===== src/rtl/act_weight_dispatcher.sv =====
// Activation/weight dispatcher: buffers one iteration of activation groups and replays them once per weight.
// Optional macro DISPATCHER_REP_SKIP_EN: emit one beat per repetition leader instead of one per position.
module act_weight_dispatcher #(
  parameter int DATA_WIDTH             = 8,
  parameter int GROUP_SIZE             = 4,
  parameter int REP_INFO               = GROUP_SIZE * GROUP_SIZE,
  parameter int MAX_READS              = 16,
  parameter int LOG_MAX_ITERS          = 16,
  parameter int LOG_MAX_READS_PER_ITER = 16
) (
  input  logic                                   clk,
  input  logic                                   rst,
  input  logic                                   configure,
  input  logic [LOG_MAX_ITERS-1:0]               num_iters,
  input  logic [LOG_MAX_READS_PER_ITER-1:0]      num_reads_per_iter,
  input  logic [DATA_WIDTH*GROUP_SIZE+REP_INFO-1:0] act_data_in,
  input  logic                                   act_valid_in,
  output logic                                   act_avail_out,
  input  logic [DATA_WIDTH-1:0]                  weight_data_in,
  input  logic                                   weight_valid_in,
  output logic                                   weight_avail_out,
  output logic [2*DATA_WIDTH+GROUP_SIZE-1:0]     data_out,
  output logic                                   valid_out,
  input  logic                                   avail_in,
  output logic                                   done_out
);
  // state  | meaning
  // IDLE   | waiting for a configure with nonzero parameters
  // LOAD   | accepting the iteration's activation groups into the buffer
  // WAIT_W | waiting for the weight of the next iteration
  // SEND   | replaying the buffer, one beat per emitting position
  // DONE   | letting the final beat drain, then pulsing done_out

  localparam int ACT_W = DATA_WIDTH * GROUP_SIZE + REP_INFO;
  localparam int VAL_W = DATA_WIDTH * GROUP_SIZE;
  localparam int PTR_W = (MAX_READS > 1) ? $clog2(MAX_READS) : 1;
  localparam int POS_W = (GROUP_SIZE > 1) ? $clog2(GROUP_SIZE) : 1;

  typedef enum logic [2:0] {S_IDLE, S_LOAD, S_WAIT_W, S_SEND, S_DONE} state_t;
  state_t state_q, state_d;

  logic [ACT_W-1:0]         act_buf [MAX_READS];
  logic [PTR_W-1:0]         wr_ptr, rd_ptr, last_idx;
  logic [POS_W-1:0]         pos_ptr, lead_pos;
  logic [LOG_MAX_ITERS-1:0] iter_cnt, iters_q, iter_inc;
  logic [DATA_WIDTH-1:0]    weight_q, beat_w, beat_val;
  logic [ACT_W-1:0]         cur_grp;
  logic [GROUP_SIZE-1:0]    leaders, remaining, rest, beat_mask;
  logic lead_found, out_free, start_ok, act_acc, w_acc, step_en;
  logic grp_adv, beat_load, last_grp, done_d;

  assign cur_grp = act_buf[rd_ptr];

`ifndef DISPATCHER_REP_SKIP_EN
  logic [REP_INFO-1:0] unused_rep;
  assign unused_rep = cur_grp[ACT_W-1 -: REP_INFO];
`endif

  // Find the next emitting position at or after pos_ptr in the current group.
  always_comb begin
    leaders   = '0;
    remaining = '0;
    for (int j = 0; j < GROUP_SIZE; j++) begin
`ifdef DISPATCHER_REP_SKIP_EN
      leaders[j] = |cur_grp[VAL_W + j*GROUP_SIZE +: GROUP_SIZE];
`else
      leaders[j] = 1'b1;
`endif
      remaining[j] = leaders[j] && (POS_W'(j) >= pos_ptr);
    end
    lead_found = 1'b0;
    lead_pos   = '0;
    for (int j = GROUP_SIZE - 1; j >= 0; j--) begin
      if (remaining[j]) begin
        lead_found = 1'b1;
        lead_pos   = POS_W'(j);
      end
    end
    rest = remaining;
    if (lead_found) rest[lead_pos] = 1'b0;
    beat_val = cur_grp[lead_pos*DATA_WIDTH +: DATA_WIDTH];
`ifdef DISPATCHER_REP_SKIP_EN
    beat_mask = cur_grp[VAL_W + lead_pos*GROUP_SIZE +: GROUP_SIZE];
`else
    beat_mask = '0;
    beat_mask[lead_pos] = 1'b1;
`endif
  end

  always_ff @(posedge clk) begin
    if (!rst) state_q <= S_IDLE;
    else      state_q <= state_d;
  end

  always_comb begin
    state_d          = state_q;
    act_avail_out    = (state_q == S_LOAD);
    weight_avail_out = (state_q == S_WAIT_W);
    act_acc          = act_avail_out && act_valid_in;
    w_acc            = weight_avail_out && weight_valid_in;
    out_free         = !valid_out || avail_in;
    start_ok         = (num_iters != '0) && (num_reads_per_iter != '0);
    last_grp         = (rd_ptr == last_idx);
    iter_inc         = iter_cnt + 1'b1;
    beat_w           = (state_q == S_WAIT_W) ? weight_data_in : weight_q;
    step_en          = out_free && ((state_q == S_SEND) || w_acc);
    beat_load        = 1'b0;
    grp_adv          = 1'b0;
    done_d           = 1'b0;
    case (state_q)
      S_LOAD:   if (act_acc && (wr_ptr == last_idx)) state_d = S_WAIT_W;
      S_WAIT_W: if (w_acc) state_d = S_SEND;
      S_DONE: begin
        if (out_free) begin
          done_d  = 1'b1;
          state_d = S_IDLE;
        end
      end
      default: ;
    endcase
    // The first beat is scanned in the acceptance cycle so it appears right after the weight edge.
    if (step_en) begin
      beat_load = lead_found;
      grp_adv   = !lead_found || (rest == '0);
      if (grp_adv && last_grp) state_d = (iter_inc >= iters_q) ? S_DONE : S_WAIT_W;
    end
    if (configure) begin
      state_d   = start_ok ? S_LOAD : S_IDLE;
      beat_load = 1'b0;
      grp_adv   = 1'b0;
      done_d    = 1'b0;
    end
  end

  always_ff @(posedge clk) begin
    if (!rst) begin
      valid_out <= 1'b0;
      data_out  <= '0;
      done_out  <= 1'b0;
      wr_ptr    <= '0;
      rd_ptr    <= '0;
      pos_ptr   <= '0;
      iter_cnt  <= '0;
      iters_q   <= '0;
      last_idx  <= '0;
      weight_q  <= '0;
    end else begin
      done_out <= done_d;
      if (configure) begin
        valid_out <= 1'b0;
        wr_ptr    <= '0;
        rd_ptr    <= '0;
        pos_ptr   <= '0;
        iter_cnt  <= '0;
        iters_q   <= num_iters;
        last_idx  <= (num_reads_per_iter > LOG_MAX_READS_PER_ITER'(MAX_READS))
                     ? PTR_W'(MAX_READS - 1)
                     : PTR_W'(num_reads_per_iter - 1'b1);
      end else begin
        if (valid_out && avail_in) valid_out <= 1'b0;
        if (act_acc) wr_ptr <= (wr_ptr == last_idx) ? '0 : wr_ptr + 1'b1;
        if (w_acc) begin
          weight_q <= weight_data_in;
          rd_ptr   <= '0;
          pos_ptr  <= '0;
        end
        if (beat_load) begin
          valid_out <= 1'b1;
          data_out  <= {beat_mask, beat_w, beat_val};
          if (!grp_adv) pos_ptr <= lead_pos + 1'b1;
        end
        if (grp_adv) begin
          pos_ptr <= '0;
          if (last_grp) begin
            rd_ptr   <= '0;
            iter_cnt <= iter_inc;
          end else begin
            rd_ptr <= rd_ptr + 1'b1;
          end
        end
      end
    end
  end

  always_ff @(posedge clk) begin
    if (rst && act_acc && !configure) act_buf[wr_ptr] <= act_data_in;
  end

endmodule

===== config.mk =====
export PLATFORM = asap7
export DESIGN_NAME = act_weight_dispatcher
export DESIGN_NICKNAME = d
export VERILOG_FILES = /design/src/rtl/act_weight_dispatcher.sv
export SDC_FILE = /design/constraint.sdc
export NUM_CORES = 1
export LEC_CHECK = 0
export BUFFER_PORTS_ARGS = -buffer_cell BUFx2_ASAP7_75t_R
export CAP_MARGIN = 20
export CELL_PAD_IN_SITES_DETAIL_PLACEMENT = 0
export CELL_PAD_IN_SITES_GLOBAL_PLACEMENT = 2
export CORE_MARGIN = 2
export CORE_UTILIZATION = 40
export CORNER = BC
export DETAILED_ROUTE_END_ITERATION = 12
export PLACE_DENSITY_LB_ADDON = 0.3
export SLEW_MARGIN = 5
export SYNTH_ARGS = -nofsm -noshare
export SYNTH_HDL_FRONTEND = slang
export SYNTH_SLANG_ARGS = --single-unit

===== constraint.sdc =====
# times in ps, capacitances in fF
create_clock -name clk -period 390 [get_ports clk]
set_input_delay 78 -clock clk [delete_from_list [all_inputs] [get_ports clk]]
set_output_delay 78 -clock clk [all_outputs]
set_load 0.5 [all_outputs]

===== asap7_excerpts/config.mk =====
# Some lines of asap7/config.mk
# The design's config.mk overrides what is set with ?=.
export DONT_USE_CELLS          = *x1p*_ASAP7* *xp*_ASAP7*
export DONT_USE_CELLS          += SDF* ICG*
export MIN_ROUTING_LAYER       ?= M2
export MIN_CLK_ROUTING_LAYER   ?= M4
export MAX_ROUTING_LAYER       ?= M7

===== asap7_excerpts/tech.lef =====
# Some lines of asap7/lef/asap7_tech_1x_201209.lef
LAYER M2
  TYPE ROUTING ;
  DIRECTION HORIZONTAL ;
  WIDTH 0.018 ;
  PITCH 0.045 0.036 ;
END M2
LAYER M3
  TYPE ROUTING ;
  DIRECTION VERTICAL ;
  PITCH 0.036 ;
  WIDTH 0.018 ;
END M3
LAYER M4
  TYPE ROUTING ;
  DIRECTION HORIZONTAL ;
  PITCH 0.048 ;
  WIDTH 0.024 ;
END M4
LAYER M5
  TYPE ROUTING ;
  DIRECTION VERTICAL ;
  PITCH 0.048 ;
  WIDTH 0.024 ;
END M5
LAYER M6
  TYPE ROUTING ;
  DIRECTION HORIZONTAL ;
  PITCH 0.064 ;
  WIDTH 0.032 ;
END M6
LAYER M7
  TYPE ROUTING ;
  DIRECTION VERTICAL ;
  PITCH 0.064 ;
  WIDTH 0.032 ;
  TYPE ROUTING ;
  DIRECTION VERTICAL ;
END M7
# Some lines of asap7/lef/asap7sc7p5t_28_R_1x_220121a.lef
SITE asap7sc7p5t
  CLASS CORE ;
  SIZE 0.054 BY 0.270 ;
END asap7sc7p5t

===== asap7_excerpts/setRC.tcl =====
# Some lines of asap7/setRC.tcl
# kohm/um and fF/um, for estimates until the routed wires are extracted.
set_layer_rc -layer M2 -resistance 4.62311E-02 -capacitance 1.84542E-01
set_layer_rc -layer M3 -resistance 3.63251E-02 -capacitance 1.53955E-01
set_layer_rc -layer M4 -resistance 2.03083E-02 -capacitance 1.89434E-01
set_layer_rc -layer M5 -resistance 1.93005E-02 -capacitance 1.71593E-01
set_layer_rc -layer M6 -resistance 1.18619E-02 -capacitance 1.76146E-01
set_layer_rc -layer M7 -resistance 1.25311E-02 -capacitance 1.47030E-01
set_wire_rc -signal -resistance 3.23151E-02 -capacitance 1.73323E-01
set_wire_rc -clock -resistance 5.13971E-02 -capacitance 1.44549E-01

===== asap7_excerpts/cells.lib =====
/* Excerpt of the cell library that the flow read, with its values unchanged. Cells: for some kinds
   of gate, the type with the most instances after synthesis (run 1). It also covers part of the
   worst setup path after synthesis (run 1). Delay tables are given for some arcs of that path, cut
   to the rows and columns near its slews and loads. Where several tables fit an arc's edges, the
   slowest sets its delay; tables that set no delay on this path are left out. Further tables are
   examples, with their first few index points only. Units and nominal conditions, the same in each
   file, are given once. Everything else is left out. */
/* asap7/lib/NLDM/asap7sc7p5t_AO_RVT_FF_nldm_211120.lib.gz */
library (asap7sc7p5t_AO_RVT_FF_nldm_211120) {
  delay_model : table_lookup;
  capacitive_load_unit (1,ff);
  leakage_power_unit : "1pW";
  time_unit : "1ps";
  voltage_unit : "1V";
  nom_temperature : 0;
  nom_voltage : 0.77;
  operating_conditions (PVT_0P77V_0C) {
    process : 1;
    temperature : 0;
    voltage : 0.77;
  }
  lu_table_template (delay_template_7x7_x1) {
    variable_1 : input_net_transition;
    variable_2 : total_output_net_capacitance;
  }
  cell (AO21x1_ASAP7_75t_R) {
    area : 0.08748;
    leakage_power () {
      value : 82.0151;
    }
    pin (Y) {
      direction : output;
      function : "(A1 * A2) + (B)";
    }
    pin (A1) {
      direction : input;
      capacitance : 0.620008;
      rise_capacitance : 0.620008;
      fall_capacitance : 0.611597;
    }
    pin (A2) {
      direction : input;
      capacitance : 0.634173;
      rise_capacitance : 0.634173;
      fall_capacitance : 0.634001;
    }
    pin (B) {
      direction : input;
      capacitance : 0.634463;
      rise_capacitance : 0.626818;
      fall_capacitance : 0.634463;
    }
  }
  cell (AOI21x1_ASAP7_75t_R) {
    area : 0.11664;
    pin (Y) {
      direction : output;
      function : "(!A1 * !B) + (!A2 * !B)";
      timing () {
        related_pin : "B";
        timing_sense : negative_unate;
        timing_type : combinational;
        when : "(A1 * !A2)";
        cell_rise (delay_template_7x7_x1) {
          index_1 ("10, 20");
          index_2 ("0.72, 1.44");
          values ( \
            "9.04459, 10.9626", \
            "11.4443, 13.8547" \
          );
        }
      }
    }
    pin (A1) {
      direction : input;
      capacitance : 1.23979;
      rise_capacitance : 1.22328;
      fall_capacitance : 1.23979;
    }
    pin (A2) {
      direction : input;
      capacitance : 1.08977;
      rise_capacitance : 1.08884;
      fall_capacitance : 1.08977;
    }
    pin (B) {
      direction : input;
      capacitance : 1.24162;
      rise_capacitance : 1.24162;
      fall_capacitance : 1.23913;
    }
  }
}
/* asap7/lib/NLDM/asap7sc7p5t_INVBUF_RVT_FF_nldm_220122.lib.gz */
library (asap7sc7p5t_INVBUF_RVT_FF_nldm_211120) {
  lu_table_template (delay_template_7x7_x1) {
    variable_1 : input_net_transition;
    variable_2 : total_output_net_capacitance;
  }
  cell (BUFx2_ASAP7_75t_R) {
    area : 0.0729;
    leakage_power () {
      value : 86.9786;
    }
    pin (Y) {
      direction : output;
      function : "A";
    }
    pin (A) {
      direction : input;
      capacitance : 0.577042;
      rise_capacitance : 0.577042;
      fall_capacitance : 0.576706;
    }
  }
  cell (BUFx3_ASAP7_75t_R) {
    area : 0.08748;
    pin (Y) {
      direction : output;
      function : "A";
      timing () {
        related_pin : "A";
        timing_sense : positive_unate;
        timing_type : combinational;
        cell_fall (delay_template_7x7_x1) {
          index_1 ("5, 10, 20");
          index_2 ("2.88, 5.76, 11.52");
          values ( \
            "13.7857, 16.5021, 21.2998", \
            "15.4008, 18.1104, 22.91", \
            "18.4813, 21.196, 26.0084" \
          );
        }
      }
    }
    pin (A) {
      direction : input;
      capacitance : 0.693513;
      rise_capacitance : 0.693366;
      fall_capacitance : 0.693513;
    }
  }
  cell (BUFx6f_ASAP7_75t_R) {
    area : 0.1458;
    pin (Y) {
      direction : output;
      function : "A";
      timing () {
        related_pin : "A";
        timing_sense : positive_unate;
        timing_type : combinational;
        cell_fall (delay_template_7x7_x1) {
          index_1 ("10, 20, 40");
          index_2 ("2.88, 5.76, 11.52, 23.04");
          values ( \
            "13.3651, 14.9841, 17.745, 22.5971", \
            "16.4406, 18.0847, 20.795, 25.6444", \
            "20.8547, 22.59, 25.426, 30.38" \
          );
        }
      }
    }
    pin (A) {
      direction : input;
      capacitance : 1.33316;
      rise_capacitance : 1.33316;
      fall_capacitance : 1.32962;
    }
  }
}
/* asap7/lib/NLDM/asap7sc7p5t_OA_RVT_FF_nldm_211120.lib.gz */
library (asap7sc7p5t_OA_RVT_FF_nldm_211120) {
  lu_table_template (delay_template_7x7_x1) {
    variable_1 : input_net_transition;
    variable_2 : total_output_net_capacitance;
  }
  cell (OAI22x1_ASAP7_75t_R) {
    area : 0.1458;
    pin (Y) {
      direction : output;
      function : "(!A1 * !A2) + (!B1 * !B2)";
      timing () {
        related_pin : "B2";
        timing_sense : negative_unate;
        timing_type : combinational;
        when : "(A1 * A2 * !B1)";
        cell_rise (delay_template_7x7_x1) {
          index_1 ("5, 10, 20, 40");
          index_2 ("0.72, 1.44, 2.88");
          values ( \
            "9.09198, 10.9648, 14.7041", \
            "10.5679, 12.4544, 16.2053", \
            "13.3828, 15.5821, 19.3316", \
            "17.3415, 20.1724, 25.0231" \
          );
        }
      }
    }
    pin (A1) {
      direction : input;
      capacitance : 1.19764;
      rise_capacitance : 1.18129;
      fall_capacitance : 1.19764;
    }
    pin (A2) {
      direction : input;
      capacitance : 1.33519;
      rise_capacitance : 1.33519;
      fall_capacitance : 1.33423;
    }
    pin (B1) {
      direction : input;
      capacitance : 1.10439;
      rise_capacitance : 1.10301;
      fall_capacitance : 1.10439;
    }
    pin (B2) {
      direction : input;
      capacitance : 1.24926;
      rise_capacitance : 1.24926;
      fall_capacitance : 1.23281;
    }
  }
}
/* asap7/lib/NLDM/asap7sc7p5t_SIMPLE_RVT_FF_nldm_211120.lib.gz */
library (asap7sc7p5t_SIMPLE_RVT_FF_nldm_250407) {
  lu_table_template (delay_template_7x7) {
    variable_1 : input_net_transition;
    variable_2 : total_output_net_capacitance;
  }
  cell (NOR2x1_ASAP7_75t_R) {
    area : 0.08748;
    cell_leakage_power : 45.8729;
    leakage_power () {
      value : 45.8729;
    }
    pin (Y) {
      direction : output;
      function : "(!A * !B)";
    }
    pin (A) {
      direction : input;
      capacitance : 1.08944;
      rise_capacitance : 1.05275;
      fall_capacitance : 1.08944;
    }
    pin (B) {
      direction : input;
      capacitance : 1.10419;
      rise_capacitance : 1.10419;
      fall_capacitance : 1.10223;
    }
  }
  cell (OR4x2_ASAP7_75t_R) {
    area : 0.11664;
    pin (Y) {
      direction : output;
      function : "(A) + (B) + (C) + (D)";
      timing () {
        related_pin : "C";
        timing_sense : positive_unate;
        timing_type : combinational;
        cell_fall (delay_template_7x7) {
          index_1 ("5, 10, 20");
          index_2 ("1.44, 2.88");
          values ( \
            "31.1404, 34.4198", \
            "32.0426, 35.3186", \
            "33.772, 37.0467" \
          );
        }
      }
    }
    pin (A) {
      direction : input;
      capacitance : 0.656953;
      rise_capacitance : 0.656953;
      fall_capacitance : 0.655805;
    }
    pin (B) {
      direction : input;
      capacitance : 0.61397;
      rise_capacitance : 0.602273;
      fall_capacitance : 0.61397;
    }
    pin (C) {
      direction : input;
      capacitance : 0.611683;
      rise_capacitance : 0.599487;
      fall_capacitance : 0.611683;
    }
    pin (D) {
      direction : input;
      capacitance : 0.629715;
      rise_capacitance : 0.616013;
      fall_capacitance : 0.629715;
    }
  }
  cell (OR5x1_ASAP7_75t_R) {
    area : 0.11664;
    pin (Y) {
      direction : output;
      function : "(A) + (B) + (C) + (D) + (E)";
      timing () {
        related_pin : "B";
        timing_sense : positive_unate;
        timing_type : combinational;
        cell_fall (delay_template_7x7) {
          index_1 ("5, 10, 20, 40");
          index_2 ("0.72, 1.44, 2.88, 5.76");
          values ( \
            "27.619, 30.7983, 35.9428, 44.4365", \
            "28.5754, 31.7457, 36.8997, 45.3924", \
            "30.6456, 33.8186, 38.9584, 47.469", \
            "34.6986, 37.9151, 43.0967, 51.6327" \
          );
        }
      }
    }
    pin (A) {
      direction : input;
      capacitance : 0.56734;
      rise_capacitance : 0.56734;
      fall_capacitance : 0.565436;
    }
    pin (B) {
      direction : input;
      capacitance : 0.522478;
      rise_capacitance : 0.511084;
      fall_capacitance : 0.522478;
    }
    pin (C) {
      direction : input;
      capacitance : 0.520474;
      rise_capacitance : 0.508527;
      fall_capacitance : 0.520474;
    }
    pin (D) {
      direction : input;
      capacitance : 0.52088;
      rise_capacitance : 0.508005;
      fall_capacitance : 0.52088;
    }
    pin (E) {
      direction : input;
      capacitance : 0.561649;
      rise_capacitance : 0.547954;
      fall_capacitance : 0.561649;
    }
  }
}
/* asap7/lib/NLDM/asap7sc7p5t_SEQ_RVT_FF_nldm_220123.lib */
library (asap7sc7p5t_SEQ_RVT_FF_nldm_220123) {
  lu_table_template (delay_template_7x7) {
    variable_1 : input_net_transition;
    variable_2 : total_output_net_capacitance;
  }
  power_lut_template (passive_power_template_7x1) {
    variable_1 : input_transition_time;
  }
  cell (DFFHQNx1_ASAP7_75t_R) {
    area : 0.2916;
    leakage_power () {
      value : 150.698;
    }
    pin (QN) {
      direction : output;
      function : "IQN";
      timing () {
        related_pin : "CLK";
        timing_sense : non_unate;
        timing_type : rising_edge;
        cell_fall (delay_template_7x7) {
          index_1 ("5, 10");
          index_2 ("0.72, 1.44, 2.88");
          values ( \
            "32.221, 35.789, 41.5655", \
            "33.746, 37.3171, 43.095" \
          );
        }
      }
    }
    pin (CLK) {
      direction : input;
      capacitance : 0.52201;
      rise_capacitance : 0.517449;
      fall_capacitance : 0.52201;
      internal_power () {
        when : "(!D * !QN)";
        fall_power (passive_power_template_7x1) {
          index_1 ("5, 10, 20");
          values ( \
            "0.729938, 0.724046, 0.718802" \
          );
        }
      }
    }
    pin (D) {
      direction : input;
      capacitance : 0.62135;
      rise_capacitance : 0.62135;
      fall_capacitance : 0.619256;
    }
    ff (IQN,IQNN) {
      clocked_on : "CLK";
      next_state : "!D";
    }
  }
}

# Word-level counts from Yosys, hierarchy flattened
# Memory sizes are Yosys's and may differ from the RTL's. A register that Yosys moved wholly into a read port is not among the register bits.
# Index checks and enable logic that the tools add are counted.
# word_totals
reg_bits,79
input_bits,94
output_inout_bits,24
latchBits,0
romBits,0
mem_count,1
mem_bits_rw,768
# op_classes
mux,33
add_sub_neg,5
eq_ne,6
mul,0
n_div,0
n_reduce_logical,26
shifts,1
n_lt_le_gt_ge,7
bitwise,5
# mem_list
memory,depth,word_bits,rd,rd_clocked_by_memory_dff,write_ports,line,rtl
act_buf,16,48,1,1,1,42,logic [ACT_W-1:0] act_buf [MAX_READS];
# ops
operator,n
variable part select 48 x 6 -> 8 bit,1
nonzero test 16 bit,2
two-way mux 4 bit,7
two-way mux 3 bit,7
"adder 16 x 1 -> 16 bit, second input constant",1
greater-or-equal comparator 16 bit,1
"> comparator 16 x 5 -> 1 bit, second input constant",1
two-way mux 1 bit,12
logical AND 1 bit,10
case mux 3 bit (3 select lines),1
"adder 4 x 1 -> 4 bit, second input constant",2
equality test 4 bit,2
two-way mux 2 bit,4
two-way mux 8 bit,1
"equality test 3 x 2 -> 1 bit, second input constant",2
AND reduction 2 bit,3
nonzero test 2 bit,3
OR reduction 3 bit,2
AND 4 bit,1
"greater-or-equal comparator 1 x 2 -> 1 bit, first input constant",2
zero test 4 bit,1
inverter 4 bit,1
"subtractor 4 x 1 -> 4 bit, second input constant",1
"equality test 3 x 1 -> 1 bit, second input constant",1
10 further kinds,14

# Longest topological paths before layout
# Gate-level depths: netlist (run 1).
# logic_depth
depth_word,16
mapped_depth,12
ltp_nobuf,8

# Least setup slack after synthesis (run 1)
# OpenSTA, ideal clock, no wires.
# synth_path
path_type,register to register
startpoint,register iter_cnt[1]
endpoint,register state_q[2]
path_slack_ps,103.9
period_less_slack_ps,286.1
t_arrival_ps,270.9
setup_ps,15.1
stages_incl_launch_ff,12
cell_sequence,DFFHQNx1 -> BUFx6f -> OR5x1 -> OR4x2 -> BUFx3 -> OR3x1 -> BUFx3 -> AOI21x1 -> OAI22x1 -> OR5x1 -> OAI22x1 -> OA31x2
# synth_via
elab_chain_len,6
# synth_lines
element,line,rtl
"start, declared",45,"logic [LOG_MAX_ITERS-1:0] iter_cnt, iters_q, iter_inc;"
"start signal, assigned",176,iter_cnt <= iter_inc;
adder 16 x 1 -> 16 bit,104,iter_inc = iter_cnt + 1'b1;
greater-or-equal comparator 16 bit,125,if (grp_adv && last_grp) state_d = (iter_inc >= iters_q) ? S_DONE : S_WAIT_W;
two-way mux 3 bit (2 in a row),125,
two-way mux 3 bit,122,if (step_en) begin
two-way mux 3 bit,127,if (configure) begin
"end signal, assigned",92,else state_q <= state_d;
"end, declared",40,"state_t state_q, state_d;"
# Every way passes these cells.
# A chain may end at the register's enable or synchronous reset.

# Cells and area after synthesis (run 1), for the excerpt's cell types
# synth_cell_usage
lib_cell,n,total_area_um2
AO21x1,597,52.226
DFFHQNx1,595,173.502
NOR2x1,420,36.742
BUFx2,272,19.829
AOI21x1,9,1.050
BUFx6f,7,1.021
OR5x1,7,0.816
BUFx3,7,0.612
OAI22x1,3,0.437
OR4x2,2,0.233
other types (29),1369,128.202
all cells,3288,414.670

# Cell delays on the worst setup path before layout (run 1)
# OpenSTA, ideal clock, no wires.
# synth_launch
path_type,register to register
launch_clock_arrival_ps,0.0
# synth_arcs
lib_cell,arc,edge_in_out,input_slew_ps,fanout,load_fF,arc_delay_ps
DFFHQNx1,CLK->QN,rise->fall,0.0,1,1.33,33.7
BUFx6f,A->Y,fall->fall,16.7,9,7.02,17.6
OR5x1,B->Y,fall->fall,9.6,2,1.94,33.5
OR4x2,C->Y,fall->fall,18.1,1,0.69,31.7
BUFx3,A->Y,fall->fall,9.9,10,8.46,20.3
OR3x1,C->Y,fall->fall,17.1,1,0.69,21.7
BUFx3,A->Y,fall->fall,8.7,8,6.78,18.5
AOI21x1,B->Y,fall->rise,14.4,1,1.18,11.5
OAI22x1,A1->Y,rise->fall,14.2,4,3.31,15.3
OR5x1,B->Y,fall->fall,22.0,1,1.23,33.3
OAI22x1,B2->Y,fall->rise,14.2,1,0.97,12.4
OA31x2,A2->Y,rise->rise,16.7,1,0.62,21.2
# synth_path_end
t_arrival_ps,270.9
required_time_ps,374.9
path_slack_ps,103.9

==> results of run 1 <==
routing by layer:
| metal | part of all wire, % | up-vias | global-route usage [%] |
|---|---|---|---|
| M1 | - | 10900 | - |
| M2 | 44 | 16000 | 22.7 |
| M3 | 47 | 1327 | 18.0 |
| M4 | 8.0 | 107 | 1.97 |
| M5 | 1.7 | 2 | 1.33 |
| M6 | 0.13 | 0 | 0 |
| M7 | 0 | - | 0 |
cells in the mapped netlist (2+ instances only):
| cell type | instances |
|---|---|
| AO21x1 | 597 |
| DFFHQNx1 | 595 |
| NOR2x1 | 420 |
| BUFx2 | 272 |
| NAND2x1 | 270 |
| OA21x2 | 219 |
| OA211x2 | 198 |
| INVx1 | 176 |
| AND2x2 | 171 |
| OAI21x1 | 99 |
| OR3x1 | 75 |
| AND3x1 | 73 |
| OR4x1 | 14 |
| XOR2x2 | 14 |
| XNOR2x2 | 11 |
| AOI21x1 | 9 |
| BUFx3 | 7 |
| BUFx6f | 7 |
| OR2x2 | 7 |
| OR5x1 | 7 |
| AND4x1 | 6 |
| OR3x2 | 6 |
| AO32x1 | 4 |
| OR3x4 | 4 |
| AOI211x1 | 3 |
| NAND3x1 | 3 |
| OA31x2 | 3 |
| OAI22x1 | 3 |
| BUFx4 | 2 |
| NOR3x1 | 2 |
| OA22x2 | 2 |
| OR4x2 | 2 |
layout by cell type (no fill, tap or decap), types with 2 or more instances in the layout:
cell type    n
AO32x1       4
OR3x1       75
AO21x1     597
OR4x1       14
OAI21x1     99
BUFx3       66
DFFHQNx3     2
AOI21x1      9
BUFx8        5
INVx5        2
INVx1      174
XOR2x2      14
OR2x2        7
NOR3x1       2
OR3x4        4
OA21x2     219
OAI22x1      3
BUFx12       5
BUFx2      107
BUFx6f      27
AOI211x1     3
NAND3x1      3
OA211x2    198
NAND2x1    270
BUFx4f       7
AND3x1      73
BUFx16f     32
INVx3        4
DFFHQNx1   592
OR4x2        2
NOR2x1     420
OR5x1        7
OA31x2       3
AND4x1       6
AND2x2     171
OR3x2        6
XNOR2x2     11
OA22x2       2
kinds of logic after synthesis:
kind of cell	count (synthesis)	share of synthesized area, %
AOI/OAI and AO/OA	1142	27.4
xor gates and xnor gates	25	0.967
buffers and inverters	465	7.11
DFF	595	41.8
and+or+nand+nor	1061	22.7
worst register-to-register path: cells and delay by family, from the launching register on:
| kind | cells | stage delay [ps] |
|---|---|---|
| and+or+nand+nor | 1 | 31 |
| DFF | 1 | 73 |
| buffers and inverters | 2 | 124 |
| AOI/OAI and AO/OA | 6 | 121 |
per-stage QoR:
step,total power [W],setup slack (ps),std cells,area [sq um],hold slack (ps)
after global placement,0.00282,44.0,3489,419,44.4
final,0.00460,33.9,3551,433,26.9
after global routing,0.00469,27.4,3551,433,20.8
after floorplan,0.00276,104,3288,415,43.6
after CTS,0.00462,42.9,3551,433,18.5
after detailed placement,0.00282,44.9,3489,419,44.4
power by group:
| group | leakage (nW) | switching (W) | internal [W] | total, W |
|---|---|---|---|---|
| registers | 78.2 | 0.0000409 | 0.00237 | 0.00241 |
| clock network | 14.2 | 0.000855 | 0.00100 | 0.00186 |
| logic | 213 | 0.000138 | 0.000189 | 0.000326 |
| total | 305 | 0.00103 | 0.00356 | 0.00460 |
cell type report:
class	count	area, sq um	share of cell area, %
Multi-Input combinational cell	2228	212	48.8
Sequential cell	595	174	40.1
Timing Repair Buffer	194	17.1	3.94
Clock buffer	56	14.0	3.23
Tap cell	296	8.63	1.99
Inverter	176	7.74	1.79
Clock inverter	6	0.642	0.148
state kept, by name, indices dropped and copies added, names as in the netlist, named ones only:
signal     cells
weight_q       8
rd_ptr         4
wr_ptr         4
act_buf      512
iter_cnt      16
done_out       1
state_q        3
valid_out      1
data_out      20
last_idx       4
iters_q       16
pos_ptr        2
worst paths after layout:
path | from | endpoint | slack (ps) | cells after the start
setup / recovery | flip-flop | data_out[7] | 34 | 9
setup reg to reg | flip-flop | data_out[7] | 34 | 9
hold reg to reg | act_buf[8][20] | act_buf[8][20] | 45 | 2
hold / removal | num_iters[9] | iters_q[9] | 27 | 2
==> results_dict.tcl, run 1 <==
set metrics [dict create \
    path_clk_slew_ps 15 \
    status "finished, final reports clean" \
    rsz0062_at_grt "no" \
    track_usage_pct 9.07 \
    crit_path_top_delay_cell "DFFHQNx3" \
    cts_sinks 595 \
    routabilityCongestion 0.557 \
    synth.top_cell.area_share_pct 41.8 \
    ys_async_sr_fraction_pct 0 \
    wire_per_inst_microns 2.89 \
    grt_pass1_wl_microns 15000 \
    cp-end-kind "flip-flop" \
    cap_violations 0 \
    crit_fanout 37 \
    leakagePower_nw 305 \
    die_h_microns 36.2 \
    critPathArrivalTime_ps 422 \
    drt_first_iter_violations 569 \
    fill_cells 4940 \
    fp-row-count 118 \
    synth_seq_cells 595 \
    die-area_sq_um 1310 \
    wl_m4_microns 819 \
    cts_resized 0 \
    synth.net_count 3382 \
    startpoint_type "flip-flop" \
    htreeDepth 2 \
    postCtsHoldBufs 0 \
    start_util_pct 40.5 \
    ir_drop_uv 5910 \
    critPathBufInv 2 \
    ios 118 \
    numCtsBuffers 34 \
    wl_m2_microns 4490 \
    syn_inst 3288 \
    final_util_pct 42.3 \
    setup_violations 0 \
    first_global_vias 25000 \
    hp-class "in -> reg" \
    wl_m3_microns 4780 \
    critical_path_class "reg -> reg" \
    required_ps 456 \
    worst_slew_margin_rel_pct 52.6 \
    clock.fmax_ghz 2.81 \
    post-cts-setup-buffer-count 0 \
    hpwl_microns 6490 \
    drt_pass1_iterations 4 \
    clock_skew_ps 8.89 \
    clk_latency_ps 75 \
    final_layout_size_suffix_gt1_share_pct 27.7 \
    via_per_inst 7.97 \
    yosys_most_used_dff "DFFHQNx1" \
    tritoncts "built" \
    synth_top_area_cell "DFFHQNx1" \
    io_buffer_count 101 \
    vias 28300 \
    synth_cell_types 39 \
    crit_family "compound AO/OA/AOI/OAI gates" \
    postRouteAntennaNets 0 \
    maxSlewViolCount 0 \
    ys_warn_count 1 \
    slowest_delay_ps 73 \
    clockRootBuffer "BUFx8" \
    diodes 0 \
    clockBufferDepth 3 \
    drc 0 \
    fin_setup_tns_ps 0 \
    fin_crit_ps 356 \
    core_sq_um 1020 \
    syn_area_sq_um 415 \
    finalCritPeriodShare_pct 91.3 \
    crit_chain "INVx3, BUFx3, AO21x1, OA21x2, OAI21x1, OA211x2, OA21x2, OR4x1, OA21x2" \
    powerDensity_nw_per_um2 10600 \
    hold_viol 0 \
    syn_area_per_cell_sq_um 0.126 \
    grt_max_degree 65 \
    area_delta_synth_final_pct 4.50 \
    synth_area_leaders "DFFHQNx1 42%, AO21x1 13%, NOR2x1 8.9%" \
    nNetsFinal 3323 \
    yosysSeqAreaShare_pct 41.8 \
    worstMarginPinSlew_ps 152 \
    die_w_microns 36.2 \
    wirelength_microns 10300 \
    crit_top_cell "OA21x2" \
    grt-ovfl-total 0 \
]
Power figures use the tool's default switching activity.
==> run 2: changes to the inputs <==
--- a/config.mk
+++ b/config.mk
@@ -13,7 +13,7 @@
 export CORE_UTILIZATION = 40
 export CORNER = BC
 export DETAILED_ROUTE_END_ITERATION = 12
-export PLACE_DENSITY_LB_ADDON = 0.3
+export PLACE_DENSITY = 0.87
 export SLEW_MARGIN = 5
 export SYNTH_ARGS = -nofsm -noshare
 export SYNTH_HDL_FRONTEND = slang
==> run 2 against run 1 <==
First-iteration DRC count is 0.53% lower. Wire length is 8.2% lower. Via count is 2.5% lower. Power is 1.4% lower. Critical path type unchanged. Critical endpoint is now data_out[6].
==> results_dict.tcl, run 2 (synthesis gave the netlist of run 1 again) <==
set metrics [dict create \
    drt_first_iter_violations 566 \
    hold_end "iters_q[8]" \
    fill_cells 5210 \
    htreeDepth 2 \
    die_h_microns 36.2 \
    wire_per_inst_microns 2.66 \
    layout_common_cells "597 x AO21x1, 592 x DFFHQNx1, 420 x NOR2x1" \
    critPathArrivalTime_ps 429 \
    diodes 0 \
    drt_pass1_iterations 4 \
    fin_cells 3547 \
    r2r_end "data_out[6]" \
    nNetsFinal 3321 \
    clock_skew_ps 8.62 \
    grt_pass1_wl_microns 14000 \
    hold_viol 0 \
    fp-row-count 118 \
    top_register "act_buf" \
    seqPwrFrac_pct 53.2 \
    fin_crit_ps 358 \
    final_util_pct 42.3 \
    p_switching_w 0.00104 \
    layout_setup_ws_ps 31.8 \
    start_util_pct 40.5 \
    setup_violations 0 \
    worst_slew_margin_rel_pct 34.9 \
    p_sw_share_pct 23.0 \
    core_sq_um 1020 \
    wirelength_microns 9430 \
    cts_sinks 595 \
    hold-path-cell-count 2 \
    postCtsHoldBufs 0 \
    hp-class "in -> reg" \
    die-area_sq_um 1310 \
    cts_resized 0 \
    grt-ovfl-total 0 \
    postRouteAntennaNets 0 \
    track_usage_pct 8.34 \
    pre_cts_ws_ps 47.3 \
    finalCritPeriodShare_pct 91.8 \
    largest_register_ffs 512 \
    required_ps 461 \
    vias 27600 \
    crit_fanout 88 \
    combPwrFrac_pct 7.2 \
    fin_setup_tns_ps 0 \
    via_per_inst 7.78 \
    ir_drop_uv 5960 \
    clock.fmax_ghz 2.79 \
    powerDensity_nw_per_um2 10500 \
    area_delta_synth_final_pct 4.38 \
    worstMarginPinSlew_ps 208 \
    rrSetupSlack_ps 32 \
    place_inst 3487 \
    status "finished, final reports clean" \
    startpoint_type "flip-flop" \
    routabilityCongestion 0.553 \
    p_int_w 0.00349 \
    cap_violations 0 \
    tritoncts "built" \
    clockBufferDepth 3 \
    hp-start "num_iters[8]" \
    numCtsBuffers 34 \
    reg.largest.list "act_buf (512), data_out (20)" \
    critical_path_class "reg -> reg" \
    grt_max_degree 94 \
    clockRootBuffer "BUFx8" \
    cp-end-kind "flip-flop" \
    first_global_vias 24000 \
    leakagePower_nw 304 \
    rr_worst_depth 8 \
    post-cts-setup-buffer-count 0 \
    ios 118 \
    hold-worst-slack_ps 25.5 \
    p_clk_share_pct 39.6 \
    clk_latency_ps 75 \
    die_w_microns 36.2 \
    drc 0 \
    hpwl_microns 5970 \
    final_common_cell "AO21x1" \
    rsz0062_at_grt "no" \
    maxSlewViolCount 0 \
    final_layout_size_suffix_gt1_share_pct 27.7 \
    io_buffer_count 101 \
    path_clk_slew_ps 14 \
]
[run 2: changes by cell type in the layout (fill, tap and decap cells not counted), sizes merged]
cell,change
INV,+1
CKINVDC,+1
BUF,-6
[run 2: worst max-delay path: stages, from the launching register on]
cell	delay, ps
DFFHQNx3	65
BUFx6f	29
OA211x2	56
OR3x1	21
OA211x2	27
OR3x1	21
AND3x1	17
OR3x1	26
OA211x2	27
[run 2: per-stage QoR]
step | total power, W | cell area, sq um
3_3_place_gp | 0.00282 | 419
2_1_floorplan | 0.00276 | 415
6_report | 0.00453 | 433
4_1_cts | 0.00455 | 433
5_1_grt | 0.00463 | 433
3_5_place_dp | 0.00282 | 419
[run 2: power by group through the flow]
stage	Combinational [W]	Sequential [W]	Clock [W]
global placement	0.000323	0.00249	0
global route	0.000340	0.00241	0.00188
finish	0.000325	0.00241	0.00179
floorplan	0.000275	0.00249	0
CTS	0.000325	0.00242	0.00181
detailed placement	0.000324	0.00249	0
[run 2: final cells by class]
type | count | area, sq um | share of cell area (%)
clock buffer | 52 | 12.8 | 2.97
clock inverter | 8 | 1.24 | 0.286
inverter | 176 | 7.74 | 1.79
multi-input combinational | 2228 | 212 | 48.9
sequential | 595 | 174 | 40.1
tap | 296 | 8.63 | 1.99
timing repair buffer | 192 | 17.1 | 3.96
[run 2: worst max path at each step]
| stage | from | end |
|---|---|---|
| final | flip-flop | data_out[6] |
| after global routing | flip-flop | data_out[3] |
| after CTS | iter_cnt[0] | state_q[2] |
| after detailed placement | configure | act_buf[12][0] |
| after global placement | configure | act_buf[12][2] |
| after floorplan | iter_cnt[1] | state_q[2] |
[run 2: routing by layer]
metal  wire length (microns)  global-route usage (%)
M2                      4330                    21.8
M3                      4290                    16.1
M4                       667                    1.61
M5                       148                    1.09
M6                         0                       0
M7                         0                       0
==> run 3: changes to the inputs <==
--- a/config.mk
+++ b/config.mk
@@ -10,10 +10,10 @@
 export CELL_PAD_IN_SITES_DETAIL_PLACEMENT = 0
 export CELL_PAD_IN_SITES_GLOBAL_PLACEMENT = 2
 export CORE_MARGIN = 2
-export CORE_UTILIZATION = 40
+export CORE_UTILIZATION = 35
 export CORNER = BC
 export DETAILED_ROUTE_END_ITERATION = 12
-export PLACE_DENSITY = 0.87
+export PLACE_DENSITY = 0.79
 export SLEW_MARGIN = 5
 export SYNTH_ARGS = -nofsm -noshare
 export SYNTH_HDL_FRONTEND = slang
==> run 3 against run 2 <==
Global-route usage down 0.41 points. Flip-flop and latch count unchanged. Cell area barely moved. Clock power is essentially flat. Critical path type unchanged. Cell count increased by 0.37%. Sequential share of layout area barely moved.
==> results_dict.tcl, run 3 (synthesis gave the netlist of run 1 again) <==
set metrics [dict create \
    crit_family "compound AO/OA/AOI/OAI gates" \
    crit_fanout 59 \
    diodes 0 \
    crit_chain "BUFx6f, BUFx3, AND2x2, AO21x1, OA21x2, OAI21x1, OA211x2, OR3x1, AND3x1, OA21x2" \
    postRouteAntennaNets 0 \
    largest_register_ffs 512 \
    drc 0 \
    p_int_w 0.00348 \
    top_register "act_buf" \
    nNetsFinal 3317 \
    critical_path_class "reg -> reg" \
    leakagePower_nw 304 \
    cap_violations 0 \
    clock_skew_ps 8.23 \
    grt-ovfl-total 0 \
    layout_common_cells "597 x AO21x1, 592 x DFFHQNx1, 420 x NOR2x1" \
    p_switching_w 0.00103 \
    wire_per_inst_microns 2.84 \
    drt_pass1_iterations 5 \
    crit_path_top_delay_cell "DFFHQNx3" \
    final_util_pct 37.0 \
    postCtsHoldBufs 0 \
    fill_cells 5747 \
    p_clk_share_pct 39.2 \
    start_util_pct 35.5 \
    fin_setup_tns_ps 0 \
    area_delta_synth_final_pct 4.39 \
    maxSlewViolCount 0 \
    cts_sinks 595 \
    final-seq-area_sq_um 174 \
    fin_crit_ps 323 \
    seqPwrFrac_pct 53.5 \
    vias 27900 \
    grt_max_degree 80 \
    setup_violations 0 \
    startpoint_type "flip-flop" \
    p_sw_share_pct 22.9 \
    hp-class "in -> reg" \
    combPwrFrac_pct 7.2 \
    first_global_vias 24300 \
    die_h_microns 38.4 \
    multi_input_area_sq_um 212 \
    clockBufferDepth 3 \
    hold_viol 0 \
    clockRootBuffer "BUFx8" \
    wl_m4_microns 681 \
    wirelength_microns 10100 \
    ios 118 \
    worst_slew_margin_rel_pct 57.5 \
    core_sq_um 1170 \
    wl_m2_microns 4730 \
    rr_worst_depth 10 \
    via_per_inst 7.84 \
    critPathBufInv 2 \
    required_ps 454 \
    path_clk_slew_ps 22 \
    r2r_end "data_out[1]" \
    cp-end-kind "flip-flop" \
    wl_m3_microns 4560 \
    final_common_cell "AO21x1" \
    fp-row-count 126 \
    io_buffer_count 101 \
    htreeDepth 2 \
    worstMarginPinSlew_ps 136 \
    crit_top_cell "OA21x2" \
    final_layout_size_suffix_gt1_share_pct 27.5 \
    status "finished, final reports clean" \
    ir_drop_uv 3500 \
    rrSetupSlack_ps 67 \
    rsz0062_at_grt "no" \
    cp.depth 10 \
    drt_first_iter_violations 645 \
    slowest_delay_ps 67 \
    track_usage_pct 7.93 \
    finalCritPeriodShare_pct 82.8 \
    die_w_microns 38.4 \
    critPathArrivalTime_ps 387 \
    cts_resized 0 \
    die-area_sq_um 1480 \
    reg.largest.list "act_buf (512), data_out (20)" \
    numCtsBuffers 34 \
    clock.fmax_ghz 3.10 \
    setup.worst_path.end "data_out[1]" \
    power_w 0.00451 \
    grt_pass1_wl_microns 14700 \
    hpwl_microns 6190 \
    powerDensity_nw_per_um2 10400 \
    tritoncts "built" \
    clk_latency_ps 75 \
    routabilityCongestion 0.550 \
    post-cts-setup-buffer-count 0 \
]
-- run 3: changes by cell type in the layout (fill, tap and decap cells not counted), moves of 2 or more --
cell	change
BUFx3	-8
BUFx4f	-4
BUFx6f	+4
BUFx16f	+3
INVx6	+2
INVx8	-2
-- run 3: area by class of cell --
cell class / instances / area share (%)
multi-input cells: 2228 / 48.9
flip-flops and latches: 595 / 40.1
repair buffers: 188 / 3.93
clock buffers: 50 / 2.94
well taps: 316 / 2.13
inverters: 176 / 1.79
clock inverters: 7 / 0.209
-- run 3: worst register-to-register path, stage delays in order (launching register included) --
cell      delay [ps]
DFFHQNx3          67
BUFx6f            37
BUFx3             65
AND2x2            20
AO21x1            15
OA21x2            18
OAI21x1            5
OA211x2           22
OR3x1             15
AND3x1            28
OA21x2            24
-- run 3: layer usage --
metal / vias up / global-route usage (%)
M6: 0 / 0
M7: - / 0
M1: 10900 / -
M4: 101 / 1.68
M3: 1039 / 15.2
M2: 15900 / 20.7
M5: 2 / 0.963
-- run 3: power by group through the flow --
stage	registers, W	clock network [W]	logic, W
final	0.00241	0.00177	0.000327
after global routing	0.00241	0.00185	0.000343
after CTS	0.00242	0.00179	0.000328
after detailed placement	0.00249	0	0.000327
after global placement	0.00249	0	0.000326
after floorplan	0.00249	0	0.000275
-- run 3: worst min-delay path by stage --
stage	start	endpoint	slack, ps	cells after the start
after floorplan	act_buf[0][0]	act_buf[0][0]	44	2
after global placement	act_buf[12][5]	act_buf[12][5]	44	2
after detailed placement	act_buf[12][2]	act_buf[12][2]	44	2
after CTS	weight_data_in[5]	weight_q[5]	19	2
after global routing	weight_data_in[5]	weight_q[5]	17	2
final	weight_data_in[7]	weight_q[7]	22	2
-- run 3: through the flow --
step	instance area (sq um)	setup WS [ps]	hold slack (ps)	std cells
floorplan	415	104	43.6	3288
detailed placement	419	64.5	44.4	3503
global placement	419	64.6	44.5	3503
global route	433	60.2	17.1	3560
CTS	433	71.8	18.7	3560
finish	433	67.0	22.3	3560
